The PDK used here is IHP SG13G2 with a modified .lib file: the timing, capacitance and power values were changed, while the .lef, .gds and wire RC files are unchanged. All results below are for the modified .lib, and differ from what the original PDK gives.

[config.mk]
export PLATFORM = ihp-sg13g2
export DESIGN_NAME = cache_ctrl
export DESIGN_NICKNAME = d
export VERILOG_FILES = /design/src/rtl/cache_ctrl.sv
export SDC_FILE = /design/constraint.sdc
export NUM_CORES = 1
export LEC_CHECK = 0
export ABC_AREA = 1
export BUFFER_PORTS_ARGS = -buffer_cell sg13g2_buf_1
export CAP_MARGIN = 20
export CORE_AREA = 20 20 173 176
export CTS_CLUSTER_DIAMETER = 150
export CTS_CLUSTER_SIZE = 8
export DETAILED_ROUTE_END_ITERATION = 12
export DIE_AREA = 0 0 193 196
export LIB_FILES = /design/modified/sg13g2_stdcell_typ_1p20V_25C.lib
export PLACE_DENSITY = 0.8
export SLEW_MARGIN = 20
export SYNTH_ARGS = -nofsm -noshare
export SYNTH_HDL_FRONTEND = slang
export SYNTH_SLANG_ARGS = --single-unit
[constraint.sdc]
create_clock -name Clk -period 3.5 [get_ports Clk]
set_input_delay 0.7 -clock Clk [delete_from_list [all_inputs] [get_ports Clk]]
set_output_delay 0.7 -clock Clk [all_outputs]
set_load 0.01 [all_outputs]
[src/rtl/cache_ctrl.sv]
// cache_ctrl: direct-mapped, read-only, one-word-per-line cache controller.
// Drives the shared index and write strobes of external valid/tag/data RAMs
// (all with a 1-cycle registered read), compares tags, and runs a single
// outstanding refill to memory on a miss. Whole-cache invalidate is issued
// through ValidRamReset.
//
// Optional build macro: CACHE_STAT_EN adds 32-bit HitCount/MissCount outputs.

module cache_ctrl #(
   parameter  int ADDR_W  = 32,
   parameter  int INDEX_W = 6,
   parameter  int DATA_W  = 32,
   localparam int TAG_W   = ADDR_W - INDEX_W - 2
) (
   input  logic               Clk,
   input  logic               Reset,
   // CPU side
   input  logic               CpuReq,
   input  logic [ADDR_W-1:0]  CpuAddr,
   output logic               CpuReady,
   output logic [DATA_W-1:0]  CpuRdata,
   input  logic               Flush,
   // memory side
   output logic               MemReq,
   output logic [ADDR_W-1:0]  MemAddr,
   input  logic               MemAck,
   input  logic [DATA_W-1:0]  MemRdata,
   // storage arrays
   output logic [INDEX_W-1:0] RamAddress,
   output logic               ValidWrite,
   output logic               ValidIn,
   output logic               ValidRamReset,
   input  logic               ValidOut,
   output logic               TagWrite,
   output logic [TAG_W-1:0]   TagIn,
   input  logic [TAG_W-1:0]   TagOut,
   output logic               DataWrite,
   output logic [DATA_W-1:0]  DataIn,
   input  logic [DATA_W-1:0]  DataOut
`ifdef CACHE_STAT_EN
   ,
   output logic [31:0]        HitCount,
   output logic [31:0]        MissCount
`endif
);

   typedef enum logic [2:0] {
      IDLE,
      LOOKUP,
      MISS,
      FILL,
      FLUSH
   } state_t;

   state_t              state;
   state_t              state_next;

   // Word address of the accepted request: {tag, index}.
   logic [ADDR_W-3:0]   word_addr;
   logic [ADDR_W-3:0]   word_addr_next;
   logic [DATA_W-1:0]   fill_data;
   logic [DATA_W-1:0]   fill_data_next;
   logic                pending_flush;
   logic                pending_flush_next;
   logic                fill_we;
   logic                fill_we_next;

   logic                cpu_ready_next;
   logic [DATA_W-1:0]   cpu_rdata_next;
   logic                mem_req_next;
   logic [ADDR_W-1:0]   mem_addr_next;

   logic [TAG_W-1:0]    tag_q;
   logic [INDEX_W-1:0]  index_q;
   logic                hit;

   // Byte-offset bits never select anything in a one-word line.
   logic                unused_byte_offset;
   assign unused_byte_offset = ^CpuAddr[1:0];

   assign tag_q   = word_addr[ADDR_W-3:INDEX_W];
   assign index_q = word_addr[INDEX_W-1:0];

   // In LOOKUP the RAM outputs belong to the latched index.
   assign hit = ValidOut && (TagOut == tag_q);

   // The RAMs register their address on the accept edge, so IDLE presents the
   // live CPU index; afterwards the latched index keeps it stable.
   assign RamAddress = (state == IDLE) ? CpuAddr[INDEX_W+1:2] : index_q;

   // Clearing during reset lets the valid array come up empty without a FLUSH.
   assign ValidRamReset = Reset | (state == FLUSH);

   // A single strobe writes all three arrays in FILL.
   assign ValidWrite = fill_we;
   assign TagWrite   = fill_we;
   assign DataWrite  = fill_we;
   assign ValidIn    = 1'b1;
   assign TagIn      = tag_q;
   assign DataIn     = fill_data;

   // State register.
   always_ff @(posedge Clk or posedge Reset) begin
      if (Reset) begin
         state <= IDLE;
      end else begin
         // NOTE: sequential state uses non-blocking (<=) so every register
         // samples pre-edge values regardless of statement order.
         state <= state_next;
      end
   end

   // Next-state and next-output logic.
   always_comb begin
      // NOTE: every variable gets a default first, so no path can leave one
      // unassigned and infer a latch.
      state_next         = state;
      word_addr_next     = word_addr;
      fill_data_next     = fill_data;
      pending_flush_next = pending_flush;
      fill_we_next       = 1'b0;
      cpu_ready_next     = 1'b0;
      cpu_rdata_next     = CpuRdata;
      mem_req_next       = MemReq;
      mem_addr_next      = MemAddr;

      unique case (state)
         IDLE: begin
            if (Flush || pending_flush) begin
               state_next = FLUSH;
            end else if (CpuReq && !CpuReady) begin
               // CpuReq is still high in the CpuReady cycle after a hit; that
               // cycle must not be taken as a fresh request.
               word_addr_next = CpuAddr[ADDR_W-1:2];
               state_next     = LOOKUP;
            end
         end
         LOOKUP: begin
            if (hit) begin
               cpu_ready_next = 1'b1;
               cpu_rdata_next = DataOut;
               state_next     = IDLE;
            end else begin
               mem_req_next  = 1'b1;
               mem_addr_next = {word_addr, 2'b00};
               state_next    = MISS;
            end
         end
         MISS: begin
            if (MemAck) begin
               fill_data_next = MemRdata;
               mem_req_next   = 1'b0;
               cpu_ready_next = 1'b1;
               cpu_rdata_next = MemRdata;
               fill_we_next   = 1'b1;
               state_next     = FILL;
            end
         end
         FILL: begin
            state_next = IDLE;
         end
         FLUSH: begin
            pending_flush_next = 1'b0;
            state_next         = IDLE;
         end
         default: begin
            state_next = IDLE;
         end
      endcase

      // A flush during an access waits for it to finish, fill write included.
      if (Flush && (state == LOOKUP || state == MISS || state == FILL)) begin
         pending_flush_next = 1'b1;
      end
   end

   // Request/refill registers and registered outputs.
   always_ff @(posedge Clk or posedge Reset) begin
      if (Reset) begin
         word_addr     <= '0;
         fill_data     <= '0;
         pending_flush <= 1'b0;
         fill_we       <= 1'b0;
         CpuReady      <= 1'b0;
         CpuRdata      <= '0;
         MemReq        <= 1'b0;
         MemAddr       <= '0;
      end else begin
         word_addr     <= word_addr_next;
         fill_data     <= fill_data_next;
         pending_flush <= pending_flush_next;
         fill_we       <= fill_we_next;
         CpuReady      <= cpu_ready_next;
         CpuRdata      <= cpu_rdata_next;
         MemReq        <= mem_req_next;
         MemAddr       <= mem_addr_next;
      end
   end

`ifdef CACHE_STAT_EN
   // Hit/miss statistics, counted at the LOOKUP decision; Flush leaves them.
   always_ff @(posedge Clk or posedge Reset) begin
      if (Reset) begin
         HitCount  <= '0;
         MissCount <= '0;
      end else if (state == LOOKUP) begin
         if (hit) begin
            HitCount <= HitCount + 32'd1;
         end else begin
            MissCount <= MissCount + 32'd1;
         end
      end
   end
`endif

   // The refill request is exactly the MISS state, and the array write is
   // exactly the FILL state.
   a_memreq_in_miss : assert property (@(posedge Clk) disable iff (Reset)
      MemReq == (state == MISS));
   a_write_in_fill : assert property (@(posedge Clk) disable iff (Reset)
      fill_we == (state == FILL));

endmodule

[ihp-sg13g2_excerpts/config.mk]
# Excerpt of ihp-sg13g2/config.mk
# The design's config.mk overrides what is set with ?=.
export DONT_USE_CELLS += \
sg13g2_lgcp_1 \
sg13g2_sighold \
sg13g2_slgcp_1 \
sg13g2_dfrbp_2
export CORE_MARGIN ?= 17.5
export PLACE_DENSITY ?= 0.65
export MIN_ROUTING_LAYER    ?= Metal2
export MAX_ROUTING_LAYER    ?= Metal5
[ihp-sg13g2_excerpts/tech.lef]
# Excerpt of ihp-sg13g2/lef/sg13g2_tech.lef
LAYER Metal2
  TYPE ROUTING ;
  DIRECTION VERTICAL ;
  PITCH 0.48 ;
  WIDTH 0.20 ;
END Metal2
LAYER Metal3
  TYPE ROUTING ;
  DIRECTION HORIZONTAL ;
  PITCH 0.42 ;
  WIDTH 0.20 ;
END Metal3
LAYER Metal4
  TYPE ROUTING ;
  DIRECTION VERTICAL ;
  PITCH 0.48 ;
  WIDTH 0.20 ;
END Metal4
LAYER Metal5
  TYPE ROUTING ;
  DIRECTION HORIZONTAL ;
  PITCH 0.42 ;
  WIDTH 0.20 ;
END Metal5
# Excerpt of ihp-sg13g2/lef/sg13g2_stdcell.lef
SITE CoreSite
  CLASS CORE ;
  SIZE 0.48 BY 3.78 ;
END CoreSite
[ihp-sg13g2_excerpts/setRC.tcl]
# Excerpt of ihp-sg13g2/setRC.tcl
# kohm/um and pF/um, for estimates until the routed wires are extracted.
set_layer_rc -layer Metal2 -resistance 2.53519E-03 -capacitance 1.69121E-04
set_layer_rc -layer Metal3 -resistance 1.54329E-03 -capacitance 1.82832E-04
set_layer_rc -layer Metal4 -resistance 6.31424E-04 -capacitance 1.66454E-04
set_layer_rc -layer Metal5 -resistance 6.84051E-04 -capacitance 8.57431E-05
set_wire_rc -signal -resistance 2.07259E-03 -capacitance 1.73072E-04
set_wire_rc -clock -resistance 2.48603E-03 -capacitance 1.44812E-04
[ihp-sg13g2_excerpts/modified/cells.lib]
/* modified .lib (not the original values) */
/* Excerpt of the modified library that the flow read. Cells: for some kinds of gate, the type with
   the most total area after synthesis of the first run. It also covers part of the worst setup path
   after layout of the first run. Some of that path's arcs have their delay table, with only the
   index points near the path's slews and loads. Where several tables fit an arc's edges, the
   slowest sets its delay; tables that set no delay on this path are left out. The other tables are
   samples, cut to their first index points. Other cells, attributes and tables are omitted. */
/* /design/modified/sg13g2_stdcell_typ_1p20V_25C.lib (modified) */
library (sg13g2_stdcell_typ_1p20V_25C) {
  delay_model : table_lookup;
  capacitive_load_unit (1,pf);
  leakage_power_unit : "1pW";
  time_unit : "1ns";
  voltage_unit : "1V";
  nom_voltage : 1.2;
  power_lut_template (POWER_7x7ds1) {
    variable_1 : input_transition_time;
    variable_2 : total_output_net_capacitance;
  }
  lu_table_template (TIMING_DELAY_7x7ds1) {
    variable_1 : input_net_transition;
    variable_2 : total_output_net_capacitance;
  }
  power_lut_template (passive_POWER_7x1ds1) {
    variable_1 : input_transition_time;
  }
  cell (sg13g2_a21oi_1) {
    area : 9.072;
    cell_leakage_power : 69.831;
    pin (Y) {
      direction : "output";
      function : "!((A1*A2)+B1)";
      timing () {
        related_pin : "A1";
        timing_sense : negative_unate;
        timing_type : combinational;
        cell_rise (TIMING_DELAY_7x7ds1) {
          index_1 ("0.0186, 0.0966, 0.174");
          index_2 ("0.001, 0.0234, 0.039");
          values ( \
            "0.0314298, 0.119731, 0.180053", \
            "0.048674, 0.141479, 0.202085", \
            "0.0581135, 0.159763, 0.22114" \
          );
        }
      }
      internal_power () {
        related_pin : "B1";
        rise_power (POWER_7x7ds1) {
          index_1 ("0.0186, 0.0966");
          index_2 ("0.001, 0.0234, 0.039");
          values ( \
            "0.00227092, 0.00272402, 0.00268222", \
            "0.00221073, 0.00247201, 0.00252065" \
          );
        }
      }
    }
    pin (A1) {
      direction : "input";
      capacitance : 0.00349615;
    }
    pin (A2) {
      direction : "input";
      capacitance : 0.00353741;
    }
    pin (B1) {
      direction : "input";
      capacitance : 0.00333882;
    }
  }
  cell (sg13g2_buf_1) {
    area : 7.2576;
    pin (X) {
      direction : "output";
      function : "A";
      timing () {
        related_pin : "A";
        timing_sense : positive_unate;
        timing_type : combinational;
        cell_rise (TIMING_DELAY_7x7ds1) {
          index_1 ("0.0186, 0.0966");
          index_2 ("0.001, 0.0234, 0.039");
          values ( \
            "0.0397607, 0.092252, 0.127113", \
            "0.0663794, 0.119382, 0.1543" \
          );
        }
      }
    }
    pin (A) {
      direction : "input";
      capacitance : 0.00269343;
    }
  }
  cell (sg13g2_buf_4) {
    area : 14.5152;
    cell_leakage_power : 269.883;
    pin (X) {
      direction : "output";
      function : "A";
    }
    pin (A) {
      direction : "input";
      capacitance : 0.00440556;
    }
  }
  cell (sg13g2_dfrbpq_1) {
    area : 48.9888;
    cell_leakage_power : 566.673;
    pin (Q) {
      direction : "output";
      function : "IQ";
      timing () {
        related_pin : "CLK";
        timing_sense : non_unate;
        timing_type : rising_edge;
        cell_fall (TIMING_DELAY_7x7ds1) {
          index_1 ("0.0186, 0.0966");
          index_2 ("0.001, 0.0234");
          values ( \
            "0.100285, 0.135927", \
            "0.124731, 0.160454" \
          );
        }
      }
    }
    pin (CLK) {
      direction : "input";
      capacitance : 0.00265889;
      internal_power () {
        rise_power (passive_POWER_7x1ds1) {
          index_1 ("0.0186, 0.0966");
          values ( \
            "0.010384, 0.0100209" \
          );
        }
      }
    }
    pin (D) {
      direction : "input";
      capacitance : 0.00136284;
    }
    pin (RESET_B) {
      direction : "input";
      capacitance : 0.00488319;
    }
    ff (IQ,IQN) {
      clear : "RESET_B'";
      clocked_on : "CLK";
      next_state : "D";
    }
  }
  cell (sg13g2_inv_1) {
    area : 5.4432;
    cell_leakage_power : 33.3917;
    pin (Y) {
      direction : "output";
      function : "!(A)";
      timing () {
        related_pin : "A";
        timing_sense : negative_unate;
        timing_type : combinational;
        cell_fall (TIMING_DELAY_7x7ds1) {
          index_1 ("0.0186, 0.0966, 0.174");
          index_2 ("0.0234, 0.039, 0.0648");
          values ( \
            "0.0519467, 0.0767578, 0.117739", \
            "0.084852, 0.111947, 0.153835", \
            "0.109364, 0.141244, 0.187098" \
          );
        }
      }
    }
    pin (A) {
      direction : "input";
      capacitance : 0.00384238;
    }
  }
  cell (sg13g2_mux2_1) {
    area : 18.144;
    cell_leakage_power : 137.95;
    pin (X) {
      direction : "output";
      function : "(!S*A0)+(S*A1)";
      timing () {
        related_pin : "A0";
        timing_sense : positive_unate;
        timing_type : combinational;
        cell_rise (TIMING_DELAY_7x7ds1) {
          index_1 ("0.0186, 0.0966");
          index_2 ("0.001, 0.0234, 0.039");
          values ( \
            "0.0598771, 0.1134, 0.147043", \
            "0.0867929, 0.140568, 0.174284" \
          );
        }
      }
    }
    pin (A0) {
      direction : "input";
      capacitance : 0.00316983;
    }
    pin (A1) {
      direction : "input";
      capacitance : 0.00328846;
    }
    pin (S) {
      direction : "input";
      capacitance : 0.00575735;
    }
  }
  cell (sg13g2_nand2_1) {
    area : 7.2576;
    cell_leakage_power : 44.6851;
    pin (Y) {
      direction : "output";
      function : "!(A*B)";
      timing () {
        related_pin : "A";
        timing_sense : negative_unate;
        timing_type : combinational;
        cell_fall (TIMING_DELAY_7x7ds1) {
          index_1 ("0.0186, 0.0966, 0.174");
          index_2 ("0.001, 0.0234");
          values ( \
            "0.022612, 0.0931065", \
            "0.0396984, 0.124199", \
            "0.0493295, 0.150898" \
          );
        }
      }
    }
    pin (A) {
      direction : "input";
      capacitance : 0.00328996;
    }
    pin (B) {
      direction : "input";
      capacitance : 0.00339506;
    }
  }
  cell (sg13g2_nor2_1) {
    area : 7.2576;
    cell_leakage_power : 72.1434;
    pin (Y) {
      direction : "output";
      function : "!(A+B)";
      timing () {
        related_pin : "A";
        timing_sense : negative_unate;
        timing_type : combinational;
        cell_rise (TIMING_DELAY_7x7ds1) {
          index_1 ("0.0186, 0.0966");
          index_2 ("0.001, 0.0234");
          values ( \
            "0.0310414, 0.127959", \
            "0.0485518, 0.15099" \
          );
        }
      }
      internal_power () {
        related_pin : "B";
        rise_power (POWER_7x7ds1) {
          index_1 ("0.0186, 0.0966, 0.174");
          index_2 ("0.001, 0.0234");
          values ( \
            "0.00270526, 0.00321125", \
            "0.00260423, 0.00290449", \
            "0.00279085, 0.0028777" \
          );
        }
      }
    }
    pin (A) {
      direction : "input";
      capacitance : 0.00328393;
    }
    pin (B) {
      direction : "input";
      capacitance : 0.00315258;
    }
  }
  cell (sg13g2_nor2_2) {
    area : 10.8864;
    pin (Y) {
      direction : "output";
      function : "!(A+B)";
      timing () {
        related_pin : "B";
        timing_sense : negative_unate;
        timing_type : combinational;
        cell_rise (TIMING_DELAY_7x7ds1) {
          index_1 ("0.0186, 0.0966");
          index_2 ("0.001, 0.0234, 0.039");
          values ( \
            "0.0229851, 0.0734947, 0.107281", \
            "0.0381728, 0.0985991, 0.133144" \
          );
        }
      }
    }
    pin (A) {
      direction : "input";
      capacitance : 0.00626759;
    }
    pin (B) {
      direction : "input";
      capacitance : 0.00605267;
    }
  }
  cell (sg13g2_o21ai_1) {
    area : 9.072;
    cell_leakage_power : 102.578;
    pin (Y) {
      direction : "output";
      function : "!((A1+A2)*B1)";
      timing () {
        related_pin : "B1";
        timing_sense : negative_unate;
        timing_type : combinational;
        when : "(!A1 * A2)";
        cell_rise (TIMING_DELAY_7x7ds1) {
          index_1 ("0.0186, 0.0966");
          index_2 ("0.001, 0.0234");
          values ( \
            "0.0188721, 0.0747814", \
            "0.0359942, 0.106024" \
          );
        }
      }
    }
    pin (A1) {
      direction : "input";
      capacitance : 0.00350641;
    }
    pin (A2) {
      direction : "input";
      capacitance : 0.00347422;
    }
    pin (B1) {
      direction : "input";
      capacitance : 0.00333802;
    }
  }
  cell (sg13g2_tiehi) {
    area : 7.2576;
    cell_leakage_power : 37.743;
    pin (L_HI) {
      direction : "output";
      function : "1";
    }
  }
  cell (sg13g2_xnor2_1) {
    area : 14.5152;
    cell_leakage_power : 216.191;
    pin (Y) {
      direction : "output";
      function : "!(A^B)";
      timing () {
        related_pin : "A";
        timing_sense : non_unate;
        timing_type : combinational;
        cell_rise (TIMING_DELAY_7x7ds1) {
          index_1 ("0.0186, 0.0966");
          index_2 ("0.001, 0.0234");
          values ( \
            "0.0369893, 0.126762", \
            "0.0557177, 0.148636" \
          );
        }
      }
    }
    pin (A) {
      direction : "input";
      capacitance : 0.00725211;
    }
    pin (B) {
      direction : "input";
      capacitance : 0.00656392;
    }
  }
}
# results with the modified .lib
# The excerpt's cells in the synthesized netlist of the first run
[synth_cell_usage]
columns = ["lib_cell", "n", "area_um2"]
rows = [
  ["dfrbpq_1", 131, 6417.5],
  ["a21oi_1", 113, 1025.1],
  ["nor2_1", 138, 1001.5],
  ["nand2_1", 74, 537.1],
  ["o21ai_1", 48, 435.5],
  ["inv_1", 71, 386.5],
  ["buf_4", 19, 275.8],
  ["buf_1", 32, 232.2],
  ["xnor2_1", 9, 130.6],
  ["mux2_1", 6, 108.9],
  ["nor2_2", 3, 32.7],
  ["tiehi", 1, 7.3],
  ["types not in the excerpt (15)", 78, 823.7],
  ["all cells", 723, 11414.4],
]

# Cell delays on the worst setup path of the routed design of the first run
# With extracted wires. A load is pins plus wire; the timer also models wire resistance, so a delay can differ from the table's value at that load.
[layout_path_start]
path_type = "reg2out"
launch_clock_arrival_ns = 0.2945
[layout_arcs]
columns = ["lib_cell", "pins", "edge_in_out", "wire_delay_in_ns", "input_slew_ns", "output_load_pF", "cell_delay_ns"]
rows = [
  ["dfrbpq_1", "CLK to Q", "rise to fall", 0.0000, 0.0177, 0.0163, 0.1243],
  ["nor2_1", "A to Y", "fall to rise", 0.0001, 0.0377, 0.0058, 0.0563],
  ["inv_1", "A to Y", "rise to fall", 0.0001, 0.0490, 0.0241, 0.0658],
  ["nor2_2", "B to Y", "fall to rise", 0.0002, 0.0588, 0.0268, 0.0938],
  ["buf_1", "A to X", "rise to rise", 0.0003, 0.0939, 0.0238, 0.1192],
  ["buf_1", "A to X", "rise to rise", 0.0004, 0.0829, 0.0249, 0.1179],
  ["nand2_1", "A to Y", "rise to fall", 0.0002, 0.0862, 0.0040, 0.0484],
  ["o21ai_1", "B1 to Y", "fall to rise", 0.0000, 0.0345, 0.0049, 0.0327],
  ["buf_1", "A to X", "rise to rise", 0.0000, 0.0636, 0.0140, 0.0857],
]
[layout_path_end]
t_arrival_ns = 1.0399
required_ns = 2.8000
path_slack_ns = 1.7601

# results with the modified .lib
==> results of run 1 <==
metal layers:
layer	vias to the layer above	GRT usage, %	share of wire, %
Metal1	2998	-	-
Metal2	2502	22.4	51
Metal3	44	15.9	48
Metal4	0	0	0.77
Metal5	-	0	0
kinds of logic after synthesis:
group                     count (synthesis)
buffers and inverters                   149
and+or+nand+nor                         260
DFF                                     131
muxes                                     6
other                                     2
xor gates and xnor gates                 12
AOI/OAI and AO/OA                       163
flip-flops by register name, indices dropped and copies added (netlist names):
| name | cells |
|---|---|
| MemReq | 1 |
| CpuRdata | 32 |
| pending_flush | 1 |
| state | 3 |
| MemAddr | 30 |
| DataWrite | 1 |
| DataIn | 32 |
| word_addr | 30 |
| CpuReady | 1 |
report_power, final:
group	internal (W)	switching, W	total [W]
clock network	0.00125	0.000584	0.00184
logic	0.000619	0.00104	0.00166
registers	0.00278	0.000292	0.00307
total	0.00465	0.00191	0.00656
stage by stage:
| step | hold WS, ns | total power [W] | util, % | cells |
|---|---|---|---|---|
| global route | 0.186 | 0.00693 | 63.4 | 1035 |
| global placement | 0.174 | 0.00470 | 56.8 | 983 |
| CTS | 0.180 | 0.00662 | 63.4 | 1035 |
| detailed placement | 0.177 | 0.00476 | 56.8 | 983 |
| floorplan | 0.176 | 0.00411 | - | 724 |
| finish | 0.179 | 0.00656 | 63.4 | 1035 |
worst paths after layout:
kind,endpoint,slack [ns],cells past startpoint
worst max-delay path,RamAddress[5],1.76,8
worst max register to register,CpuRdata[15]$_DFFE_PP0P_,2.25,8
worst min register to register,CpuRdata[15]$_DFFE_PP0P_,0.18,2
worst min-delay path,CpuRdata[15]$_DFFE_PP0P_,0.18,2
max in group asynchronous,MemAddr[20]$_DFFE_PP0P_,2.12,6
min in group asynchronous,CpuRdata[31]$_DFFE_PP0P_,0.62,2
cell type report:
cell class,count,area [sq um],area share [%]
flip-flops and latches,131,6420,43.8
repair buffers,329,2390,16.3
inverters,79,452,3.09
clock buffers,52,1530,10.4
tie cells,3,21.8,0.149
multi-input cells,441,3840,26.2
cell usage in the layout (no fill, tap or decap), drive strengths merged:
cell and count:
nor2 141, nor3 36, xor2 3, o21ai 48
dfrbpq 131, nand2b 2, nor2b 2, tielo 2
buf 381, inv 79, a21o 1, a21oi 114
nand3 4, tiehi 1, nand2 75, mux2 6
xnor2 9
critical path: cells and delay by family (launching register included):
kind,cells,cell delay (ns)
buffers and inverters,4,0.40
AND/OR/NAND/NOR,3,0.20
flip-flops,1,0.12
AO/OA/AOI/OAI,1,0.03
==> PnR_summary.wiki, run 1 <==
{| class="wikitable"
! Metric !! Value
|-
| Number of antenna violations at the first check in global routing || 0
|-
| Pre-CTS worst setup slack || about 1.8 ns
|-
| Final design instance area without fill || 0.0146 sq mm
|-
| Htree depth || 5
|-
| Arrival time reported for the critical path endpoint || approximately 1.0 ns
|-
| Tap cell count || 0
|-
| Post-CTS clock slew at the launch and capture registers of the worst setup and hold paths || around 0.02 ns
|-
| Vias in the first global route || 5770
|-
| Wire length of the first global-routing pass || about 40 mm
|-
| Crit path required time || between 2 and 3 ns
|-
| Mux cell area share after synthesis || less than 1%
|-
| Crit path max-delay cell type || dfrbpq_1
|-
| RSZ-0062 raised after global routing || no
|-
| Die Ht || about 200 um
|-
| Number of hold-slack violations in the final timing report || 0
|-
| Count of filler cells inserted in the layout || between 1000 and 1500
|-
| Final setup slack of the worst path || approximately 1.8 ns
|-
| Max incr delay on CP || around 0.12 ns
|-
| Horizontal extent of the die || 193 um
|-
| Metal4 wire length || between 200 and 250 um
|-
| Crit Path Category || reg2out
|-
| Kind of launch point of the worst setup path || flip-flop
|-
| Cell repeated most along the worst path || buf_1
|-
| Sum of negative setup slack || 0 ns
|-
| Worst setup startpoint || state[1]$_DFFE_PP0P_
|-
| Average instance area after synthesis || 15.8 sq um
|-
| Portion of the post-synthesis area used by sequential elements || a little under three fifths
|-
| CTS-repair resized insts || 0
|-
| Number of top-level design ports || roughly 260
|-
| TritonCTS clock tree || built
|-
| Number of pins with negative max-slew slack in the final report || 0
|-
| Number of instances in the synthesized netlist || 723
|-
| Power per unit of standard cell area || approximately 450 mW/mm^2
|-
| Leak pwr || about 450 nW
|-
| GRT Resource Usage Total || roughly a tenth
|-
| Top-area cell type share of the netlist area || 56.2%
|-
| DIE AREA || 0.0378 sq mm
|-
| Critical path, cell by cell || nor2_1 -> inv_1 -> nor2_2 -> buf_1 -> buf_1 -> nand2_1 -> o21ai_1 -> buf_1
|-
| Max-cap violation count || 0
|-
| Final wirelength || 26.7 mm
|-
| Capturing element type of the critical path || output port
|-
| Library cell with the largest summed area after synthesis || dfrbpq_1
|-
| Crit-path max FO || 6
|-
| Compound-gate portion of the synthesized area || 13.0%
|-
| Synthesized-area fraction occupied by xor and xnor cells || 1.53%
|-
| Via density per instance || around 5.4
|-
| Top post-synthesis cells by area || dfrbpq_1, a21oi_1, nor2_1, nand2_1, o21ai_1
|-
| Clock Latency Late Sink || 0.32 ns
|-
| Post-synthesis sequential element count || ~130
|-
| Number of max-fanout violations in the final report || 1
|-
| Number of buffers added by the clock tree synthesis step || between 40 and 50
|-
| Ratio of cells with drive above 1 in the final layout || under 10%
|-
| Detailed-route DRC error count || 0
|-
| Placeable core area || approximately 0.023 sq mm
|-
| Routed vias || approximately 5500
|-
| Starting density of the core || around half
|-
| Standard-cell rows || 40
|-
| Violated checks || fanout limit
|-
| Number of nets at the end of the flow || approximately 1200
|-
| Detailed Route Iter0 Violations || 248
|-
| Remaining antenna violation count after routing || 0
|-
| Routed length on Metal3 || 12.9 mm
|-
| Final weighted congestion in routability-driven placement || 0.612
|-
| Maximum number of pins on one net before global-route repair || 17
|-
| Post-detailed-placement cell area || approximately 0.013 sq mm
|-
| Status || finished, violations left
|-
| Worst vdd ir || about 0.0039 V
|-
| Post-CTS setup buffer count || 0
|-
| Worst min path class || reg2reg
|-
| CTS Root Buffer Type || buf_8
|-
| Hold buffers post-CTS || 0
|-
| Source of the worst register-to-register timing path || state[2]$_DFFE_PP0P_
|-
| Main synth FF type || dfrbpq_1
|-
| Leading cell type by number of instances after synthesis || nor2_1
|-
| Half-perimeter wire length after placement || roughly 22 mm
|-
| Max frequency || about 570 MHz
|-
| Fraction of the cycle the final worst path needs || 49.7%
|-
| Number of setup violations in the final report || 0
|-
| Length of routed wiring on Metal2 || around 14 mm
|-
| Ant. Diodes || 0
|-
| Area added between synthesis and finish || 28.3%
|-
| Maximum count of clock buffers along a single path || 3
|-
| Actual transition at the worst max-transition pin || roughly 0.25 ns
|-
| Ranking of synthesized cells by instance count || nor2_1, dfrbpq_1, a21oi_1
|-
| WL per Instance || between 20 and 30 um
|-
| Detailed-routing iteration count for the pre-antenna-repair pass || 4
|-
| Simple-gate area share of the yosys netlist || roughly 18%
|-
| Worst Skew || about 0.021 ns
|-
| Worst rel slew slack || between 90% and 100%
|-
| Largest family of logic cells by synthesized area || simple AND/OR/NAND/NOR gates
|-
| Shortest period the worst path allows || between 1.5 and 2 ns
|-
| Count of cell types in the netlist || 27
|-
| Area of the mapped netlist || about 0.011 sq mm
|-
| Synthesis warning total || 1
|-
| GR Overflow Total || 0
|-
| Port Buf Inserts || between 200 and 300
|-
| Origin of the worst min-delay path || CpuRdata[15]$_DFFE_PP0P_
|-
| Sinks on the clock net || 131
|}
Power figures use the tool's default switching activity.
==> inputs of run 2 (changes only) <==
- ABC_AREA: 1 -> 0
- CORE_AREA: 20 20 173 176 -> 20 20 175 178
- DIE_AREA: 0 0 193 196 -> 0 0 195 198
- PLACE_DENSITY: 0.8 -> 0.78
- clock period: 3.5 -> 1.6 ns (I/O delays scaled with it)
# results with the modified .lib
==> run 2 against run 1 <==
Against the previous run:
- the run still ends with fanout limit unresolved
- flip-flop and latch count is the same
- synthesized cell count shrank 43%
- hold slack lost 0.019 ns
- wire length shrank 6.5%
- setup slack lost 1.5 ns
- first-iteration DRC count shrank 44%
- non-clock buffer count shrank 28
- clock skew shrank 0.015 ns
- utilization shrank 5.6 points
==> PnR_summary.wiki, run 2 <==
{| class="wikitable"
! Metric !! Value
|-
| Remaining antenna violation count after routing || 0 (unchanged)
|-
| Switching power summed over all nets || 0.00363 W (+90%)
|-
| Crit path required time || 1.28 ns (-1.52 ns)
|-
| Count of filler cells inserted in the layout || 1183 (+1.6%)
|-
| Violated checks || fanout limit
|-
| Number of nets at the end of the flow || 842 (-27%)
|-
| Maximum number of pins on one net before global-route repair || 17 (unchanged)
|-
| Via density per instance || 5.85 (+9.1%)
|-
| Number of max-fanout violations in the final report || 1 (unchanged)
|-
| Max-cap violation count || 0 (unchanged)
|-
| Main synth FF type || dfrbpq_1
|-
| Detailed Route Iter0 Violations || 140 (-44%)
|-
| Ranking of synthesized cells by instance count || mux2_1, dfrbpq_1, buf_1
|-
| Fraction of the cycle the final worst path needs || between 80% and 90%
|-
| Crit-path max FO || 7 (+1)
|-
| Routed vias || 4192 (-24%)
|-
| Metal3 track demand over resource in global routing || 13.0% (-2.9 points)
|-
| Half-perimeter wire length after placement || 20.3 mm (-7.0%)
|-
| Die Ht || 198 um (+1.0%)
|-
| Hold buffers post-CTS || 0 (unchanged)
|-
| CTS Root Buffer Type || buf_8
|-
| DIE AREA || 0.0386 sq mm (+2.1%)
|-
| Sum of negative setup slack || 0 ns (unchanged)
|-
| Shortest period the worst path allows || around 1.3 ns
|-
| Number of buffers added by the clock tree synthesis step || 49 (unchanged)
|-
| Standard-cell rows || 41 (+2.5%)
|-
| Commonest non-fill, non-tap cell in the layout || buf_1
|-
| Count of cells along the worst register-to-register path || 8 (unchanged)
|-
| Detailed-route DRC error count || 0 (unchanged)
|-
| Fraction of power consumed by combinational cells || 24.5% (-0.7 points)
|-
| Clock Latency Late Sink || 0.30 ns (-0.02 ns)
|-
| Htree depth || 5 (unchanged)
|-
| Worst R2R Setup Slack || 0.35 ns (-1.90 ns)
|-
| Sw frac || 24.9% (-4.2 points)
|-
| Post-CTS setup buffer count || 0 (unchanged)
|-
| Most used cells in the layout excluding fill and tap cells || buf_1, mux2_1, dfrbpq_1, buf_8
|-
| Top post-synthesis cells by area || dfrbpq_1, mux2_1, buf_1, xor2_1, buf_16
|-
| Clk pwr share || 27.5% (-0.5 points)
|-
| Portion of the post-synthesis area used by sequential elements || 60.5% (+4.3 points)
|-
| Routed length on Metal3 || 10.6 mm (-18%)
|-
| Max frequency || ~760 MHz
|-
| WL per Instance || 34.8 um (+35%)
|-
| Sinks on the clock net || 131 (unchanged)
|-
| Starting density of the core || 44.3% (-5.2 points)
|-
| Gr busiest metal || Metal2
|-
| Leading cell type by number of instances after synthesis || mux2_1
|-
| Top-area cell type share of the netlist area || 60.5% (+4.3 points)
|-
| CP delay by family, top || buffers and inverters
|-
| RSZ-0062 raised after global routing || no
|-
| Worst hold path cell count || 2 (unchanged)
|-
| Crit Path Category || reg2out
|-
| Worst Skew || 0.00589 ns (-0.0149 ns)
|-
| Post-CTS clock slew at the launch and capture registers of the worst setup and hold paths || 0.02 ns (about the same)
|-
| Detailed-routing iteration count for the pre-antenna-repair pass || 4 (unchanged)
|-
| Post-synthesis sequential element count || 131 (unchanged)
|-
| Cell repeated most along the worst path || buf_1
|-
| Final weighted congestion in routability-driven placement || 0.628 (+2.7%)
|-
| Number of antenna violations at the first check in global routing || 0 (unchanged)
|-
| Number of setup violations in the final report || 0 (unchanged)
|-
| Final wirelength || 24.9 mm (-6.5%)
|-
| Critical path, cell by cell || nor3_1 -> buf_1 -> mux2_1 -> buf_1
|-
| Number of pins with negative max-slew slack in the final report || 0 (unchanged)
|-
| Worst path bufs/invs || 2 (-2)
|-
| Area added between synthesis and finish || 30.5%
|-
| Number of top-level design ports || 259 (unchanged)
|-
| Count of cell types in the netlist || 28 (+3.7%)
|-
| Leak pwr || 526 nW (+16%)
|-
| Ant. Diodes || 0 (unchanged)
|-
| GRT Resource Usage Total || 8.74% (-0.70 points)
|-
| Port Buf Inserts || 253 (unchanged)
|-
| Kind of launch point of the worst setup path || flip-flop
|-
| Length of routed wiring on Metal2 || 14.0 mm (+3.7%)
|-
| Crit path max-delay cell type || buf_1
|-
| TritonCTS clock tree || built
|-
| Pwr Total || 0.0146 W (+120%)
|-
| Relative contribution of sequential cells to total power || 48.0% (+1.2 points)
|-
| Metal4 demand-to-capacity share in global routing || 0% (unchanged)
|-
| Status || finished, violations left
|-
| Synthesis warning total || 1 (unchanged)
|-
| Area of the mapped netlist || 0.0106 sq mm (-7.0%)
|-
| Depth of the critical timing path with buffers and inverters included || 4 (-4)
|-
| Capturing element type of the critical path || output port
|-
| Maximum count of clock buffers along a single path || 3 (unchanged)
|-
| Tap cell count || 0 (unchanged)
|-
| Worst rel slew slack || 91.2% (+1.2 points)
|-
| Source of the worst register-to-register timing path || word_addr[18]$_DFFE_PP0P_
|-
| Library cell with the largest summed area after synthesis || dfrbpq_1
|-
| Internal power summed over all cells || 0.0109 W (+140%)
|-
| Reg-to-Reg End || CpuRdata[22]$_DFFE_PP0P_
|-
| Power per unit of standard cell area || 1050 mW/mm^2 (+130%)
|-
| CTS-repair resized insts || 0 (unchanged)
|-
| Horizontal extent of the die || 195 um (+1.0%)
|-
| Number of hold-slack violations in the final timing report || 0 (unchanged)
|-
| Number of instances in the synthesized netlist || 411 (-43%)
|-
| Vias in the first global route || 4732 (-18%)
|-
| GR Overflow Total || 0 (unchanged)
|-
| Ratio of cells with drive above 1 in the final layout || 8.65% (+1.5 points)
|-
| Worst vdd ir || 0.0125 V (+220%)
|-
| Arrival time reported for the critical path endpoint || 0.99 ns (-0.05 ns)
|-
| Placeable core area || 0.0240 sq mm (+3.8%)
|-
| Wire length of the first global-routing pass || 37.5 mm (-6.7%)
|-
| Metal2 Track Usage GR || 23.2% (+0.81 points)
|-
| Max incr delay on CP || 0.20 ns (+0.08 ns)
|-
| Average instance area after synthesis || 25.8 sq um (+64%)
|-
| Hold worst-path end || word_addr[28]$_DFFE_PP0P_
|-
| Origin of the worst min-delay path || CpuAddr[30]
|-
| Actual transition at the worst max-transition pin || 0.220 ns (-0.0306 ns)
|-
| Worst min path class || in2reg
|-
| Metal4 wire length || 344 um (+69%)
|}
-- run 2: through the flow --
step                      worst slack, ns  instance area (sq um)  instances  util [%]  hold slack (ns)
after detailed placement           0.0951                  12300        665      51.4            0.199
after floorplan                     0.408                  10600        412         -            0.183
after CTS                           0.251                  13800        717      57.8            0.137
after global placement              0.105                  12300        665      51.4            0.191
final                               0.291                  13800        717      57.8            0.159
after global routing                0.189                  13800        717      57.8            0.129
-- run 2: how the worst max path moves through the flow --
stage / start / to / slack [ns]
after CTS: state[0]$_DFFE_PP0P_ / RamAddress[4] / 0.25
after global routing: state[1]$_DFFE_PP0P_ / RamAddress[4] / 0.19
after detailed placement: TagOut[4] / CpuRdata[25]$_DFFE_PP0P_ / 0.1
final: state[1]$_DFFE_PP0P_ / RamAddress[4] / 0.29
after floorplan: Reset / CpuRdata[0]$_DFFE_PP0P_ / 0.41
after global placement: TagOut[12] / CpuRdata[15]$_DFFE_PP0P_ / 0.11
-- run 2: power by group through the flow --
stage,Clock [W],Sequential (W),Combinational (W)
CTS,0.00404,0.00700,0.00363
global placement,0,0.00693,0.00354
floorplan,0,0.00705,0.00216
finish,0.00401,0.00699,0.00357
detailed placement,0,0.00700,0.00362
global route,0.00420,0.00714,0.00386
-- run 2: routing by layer --
layer	up-vias	part of all wire [%]
Metal1	2134	-
Metal2	2000	56
Metal3	58	42
Metal4	0	1.4
Metal5	-	0
-- run 2: logic make-up (layout without fill, tap and decap cells) --
family,after synthesis,after routing,synth area share (%)
multiplexers,162,162,27.7
flip-flops,131,131,60.5
XOR/XNOR,17,17,2.33
AO/OA/AOI/OAI,13,13,1.25
AND/OR/NAND/NOR,24,24,2.51
other,2,3,0.137
buffers and inverters,62,367,5.59
-- run 2: area by class of cell --
| class | count | area, sq um | area share [%] |
|---|---|---|---|
| Sequential cell | 131 | 6420 | 46.4 |
| Multi-Input combinational cell | 216 | 3590 | 25.9 |
| Timing Repair Buffer | 301 | 2210 | 16.0 |
| Clock buffer | 52 | 1530 | 11.0 |
| Inverter | 14 | 79.8 | 0.577 |
| Tie cell | 3 | 21.8 | 0.157 |
==> inputs of run 3 (changes only) <==
- ABC_AREA: 0 -> 1
- CORE_AREA: 20 20 175 178 -> 20 20 173 176
- DIE_AREA: 0 0 195 198 -> 0 0 193 196
- PLACE_DENSITY: 0.78 -> 0.8
- clock period: 1.6 -> 1.35 ns (I/O delays scaled with it)
# results with the modified .lib
==> run 3 against run 2 <==
Against the previous run:
- the run still ends with fanout limit unresolved
- non-clock buffer count is 47 higher
- register-to-register slack about the same
- via count is 32% higher
- final cell count rose by 47%
- first-iteration DRC count is 28% higher
==> PnR_summary.wiki, run 3 (synthesized netlist as in run 1, its figures left out) <==
{| class="wikitable"
! Metric !! Value
|-
| Clk pwr share || 27.7% (+0.2 points)
|-
| Sum of negative setup slack || 0 ns (unchanged)
|-
| Remaining antenna violation count after routing || 0 (unchanged)
|-
| Max incr delay on CP || 0.15 ns (-0.05 ns)
|-
| Worst rel slew slack || 89.6% (-1.6 points)
|-
| CTS Root Buffer Type || buf_8
|-
| Post-CTS clock slew at the launch and capture registers of the worst setup and hold paths || 0.02 ns (about the same)
|-
| Most used cells in the layout excluding fill and tap cells || buf_1, nor2_1, dfrbpq_1, a21oi_1, nand2_1
|-
| Shortest period the worst path allows || around 1.3 ns
|-
| Worst min path class || in2reg
|-
| Number of pins with negative max-slew slack in the final report || 0 (unchanged)
|-
| CTS-repair resized insts || 0 (unchanged)
|-
| Fraction of power consumed by combinational cells || 25.9% (+1.4 points)
|-
| Via density per instance || 5.24 (-10%)
|-
| Max-cap violation count || 0 (unchanged)
|-
| GRT Resource Usage Total || 9.40% (+0.67 points)
|-
| WL per Instance || 25.5 um (-27%)
|-
| Area used by multi-input combinational logic || 0.00384 sq mm (+7.0%)
|-
| Number of buffers added by the clock tree synthesis step || 49 (unchanged)
|-
| Clock Latency Late Sink || 0.30 ns (about the same)
|-
| Wire length of the first global-routing pass || 39.9 mm (+6.6%)
|-
| Worst Skew || 0.00635 ns (+0.000456 ns)
|-
| Sinks on the clock net || 131 (unchanged)
|-
| Crit path max-delay cell type || buf_1
|-
| Leak pwr || 447 nW (-15%)
|-
| Maximum number of pins on one net before global-route repair || 17 (unchanged)
|-
| Number of max-fanout violations in the final report || 1 (unchanged)
|-
| Number of antenna violations at the first check in global routing || 0 (unchanged)
|-
| Sw frac || 29.1% (+4.2 points)
|-
| Commonest non-fill, non-tap cell in the layout || buf_1
|-
| DIE AREA || 0.0378 sq mm (-2.0%)
|-
| Actual transition at the worst max-transition pin || 0.261 ns (+0.0412 ns)
|-
| Violated checks || fanout limit
|-
| Kind of launch point of the worst setup path || flip-flop
|-
| Cell repeated most along the worst path || buf_1
|-
| Placeable core area || 0.0231 sq mm (-3.7%)
|-
| Arrival time reported for the critical path endpoint || 0.98 ns (about the same)
|-
| Metal4 wire length || 253 um (-26%)
|-
| Max frequency || ~800 MHz
|-
| Detailed Route Iter0 Violations || 179 (+28%)
|-
| Length of routed wiring on Metal2 || 13.6 mm (-3.0%)
|-
| Power per unit of standard cell area || 1150 mW/mm^2 (+9.4%)
|-
| Number of setup violations in the final report || 0 (unchanged)
|-
| GR Overflow Total || 0 (unchanged)
|-
| Vias in the first global route || 5634 (+19%)
|-
| Crit Path Category || reg2out
|-
| Crit-path max FO || 8 (+1)
|-
| Fraction of the cycle the final worst path needs || between 90 and 100%
|-
| Htree depth || 5 (unchanged)
|-
| Routed length on Metal3 || 13.0 mm (+23%)
|-
| Maximum count of clock buffers along a single path || 3 (unchanged)
|-
| Count of cells along the worst register-to-register path || 9 (+1)
|-
| Internal power summed over all cells || 0.0121 W (+11%)
|-
| Count of filler cells inserted in the layout || 1175 (-0.68%)
|-
| RSZ-0062 raised after global routing || no
|-
| Detailed-route DRC error count || 0 (unchanged)
|-
| Ratio of cells with drive above 1 in the final layout || 8.25% (-0.39 points)
|-
| Port Buf Inserts || 253 (unchanged)
|-
| Standard-cell rows || 40 (-2.4%)
|-
| Switching power summed over all nets || 0.00498 W (+37%)
|-
| Final wirelength || 26.8 mm (+7.6%)
|-
| Routed vias || 5526 (+32%)
|-
| Worst hold path cell count || 3 (+1)
|-
| Sequential cell area || 0.00642 sq mm (unchanged)
|-
| Number of hold-slack violations in the final timing report || 0 (unchanged)
|-
| Starting density of the core || 49.5% (+5.2 points)
|-
| Worst vdd ir || 0.0244 V (+95%)
|-
| Hold buffers post-CTS || 0 (unchanged)
|-
| Ant. Diodes || 0 (unchanged)
|-
| Area added between synthesis and finish || 30.2%
|-
| Detailed-routing iteration count for the pre-antenna-repair pass || 4 (unchanged)
|-
| Pwr Total || 0.0171 W (+17%)
|-
| Post-CTS setup buffer count || 0 (unchanged)
|-
| Horizontal extent of the die || 193 um (-1.0%)
|-
| Critical path, cell by cell || nor2_1 -> inv_1 -> nor2_2 -> buf_1 -> nand2_1 -> o21ai_1 -> buf_1
|-
| TritonCTS clock tree || built
|-
| Relative contribution of sequential cells to total power || 46.5% (-1.5 points)
|-
| Status || finished, violations left
|-
| Number of nets at the end of the flow || 1179 (+40%)
|-
| Capturing element type of the critical path || output port
|-
| Final weighted congestion in routability-driven placement || 0.604 (-3.9%)
|-
| Crit path required time || 1.08 ns (-0.20 ns)
|-
| Number of top-level design ports || 259 (unchanged)
|-
| Tap cell count || 0 (unchanged)
|-
| Die Ht || 196 um (-1.0%)
|-
| Half-perimeter wire length after placement || 21.8 mm (+7.8%)
|}
## run 3: cell types whose count changed in the layout (fill, tap and decap cells not counted), moves of 43 or more
cell     previous run  this run
nor2_1              2       138
a21oi_1             1       113
mux2_1            162         6
buf_1             296       339
nand2_1             4        74
inv_1              12        70
## run 3: per-stage QoR
step	worst slack [ns]	cells	util (%)	hold slack (ns)	instance area [sq um]
floorplan	0.00837	724	-	0.176	11400
global placement	0.205	1002	57.8	0.174	13300
finish	0.0965	1054	64.4	0.0939	14900
global route	0.00266	1054	64.4	0.0733	14900
CTS	0.0746	1054	64.4	0.0761	14900
detailed placement	0.184	1002	57.8	0.177	13300
## run 3: worst max-delay path: cells and delay by family (launching register included)
kind            cells  cell delay (ns)
buf+inv             3             0.29
simple gates        3             0.23
flops               1             0.12
compound gates      1             0.03
## run 3: area by class of cell
type | instances | share of cell area, %
Clock buffer | 52 | 10.3
Sequential cell | 131 | 43.2
Timing Repair Buffer | 348 | 17.5
Inverter | 79 | 3.05
Tie cell | 3 | 0.147
Multi-Input combinational cell | 441 | 25.8
## run 3: path summary, 6_finish.rpt
kind | from | end | slack [ns]
worst min-delay path | CpuAddr[31] | word_addr[29]$_DFFE_PP0P_ | 0.09
worst min register to register | CpuRdata[23]$_DFFE_PP0P_ | CpuRdata[23]$_DFFE_PP0P_ | 0.18
max in group asynchronous | Reset | CpuRdata[31]$_DFFE_PP0P_ | 0.73
min in group asynchronous | Reset | state[2]$_DFFE_PP0P_ | 0.16
worst max register to register | state[2]$_DFFE_PP0P_ | CpuRdata[13]$_DFFE_PP0P_ | 0.35
worst max-delay path | state[1]$_DFFE_PP0P_ | RamAddress[5] | 0.1
## run 3: metal layers
layer   global-route usage [%]  share of wire, %  vias up
Metal1                       -                 -     3059
Metal4                       0              0.94        0
Metal3                    16.0                48       52
Metal2                    22.2                51     2415
Metal5                       0                 0        -
## run 3: power by group through the flow
stage / registers [W] / logic (W) / clock network [W]
final: 0.00794 / 0.00442 / 0.00473
after global routing: 0.00809 / 0.00497 / 0.00498
after CTS: 0.00796 / 0.00450 / 0.00478
after detailed placement: 0.00797 / 0.00446 / 0
after global placement: 0.00793 / 0.00435 / 0
after floorplan: 0.00807 / 0.00258 / 0
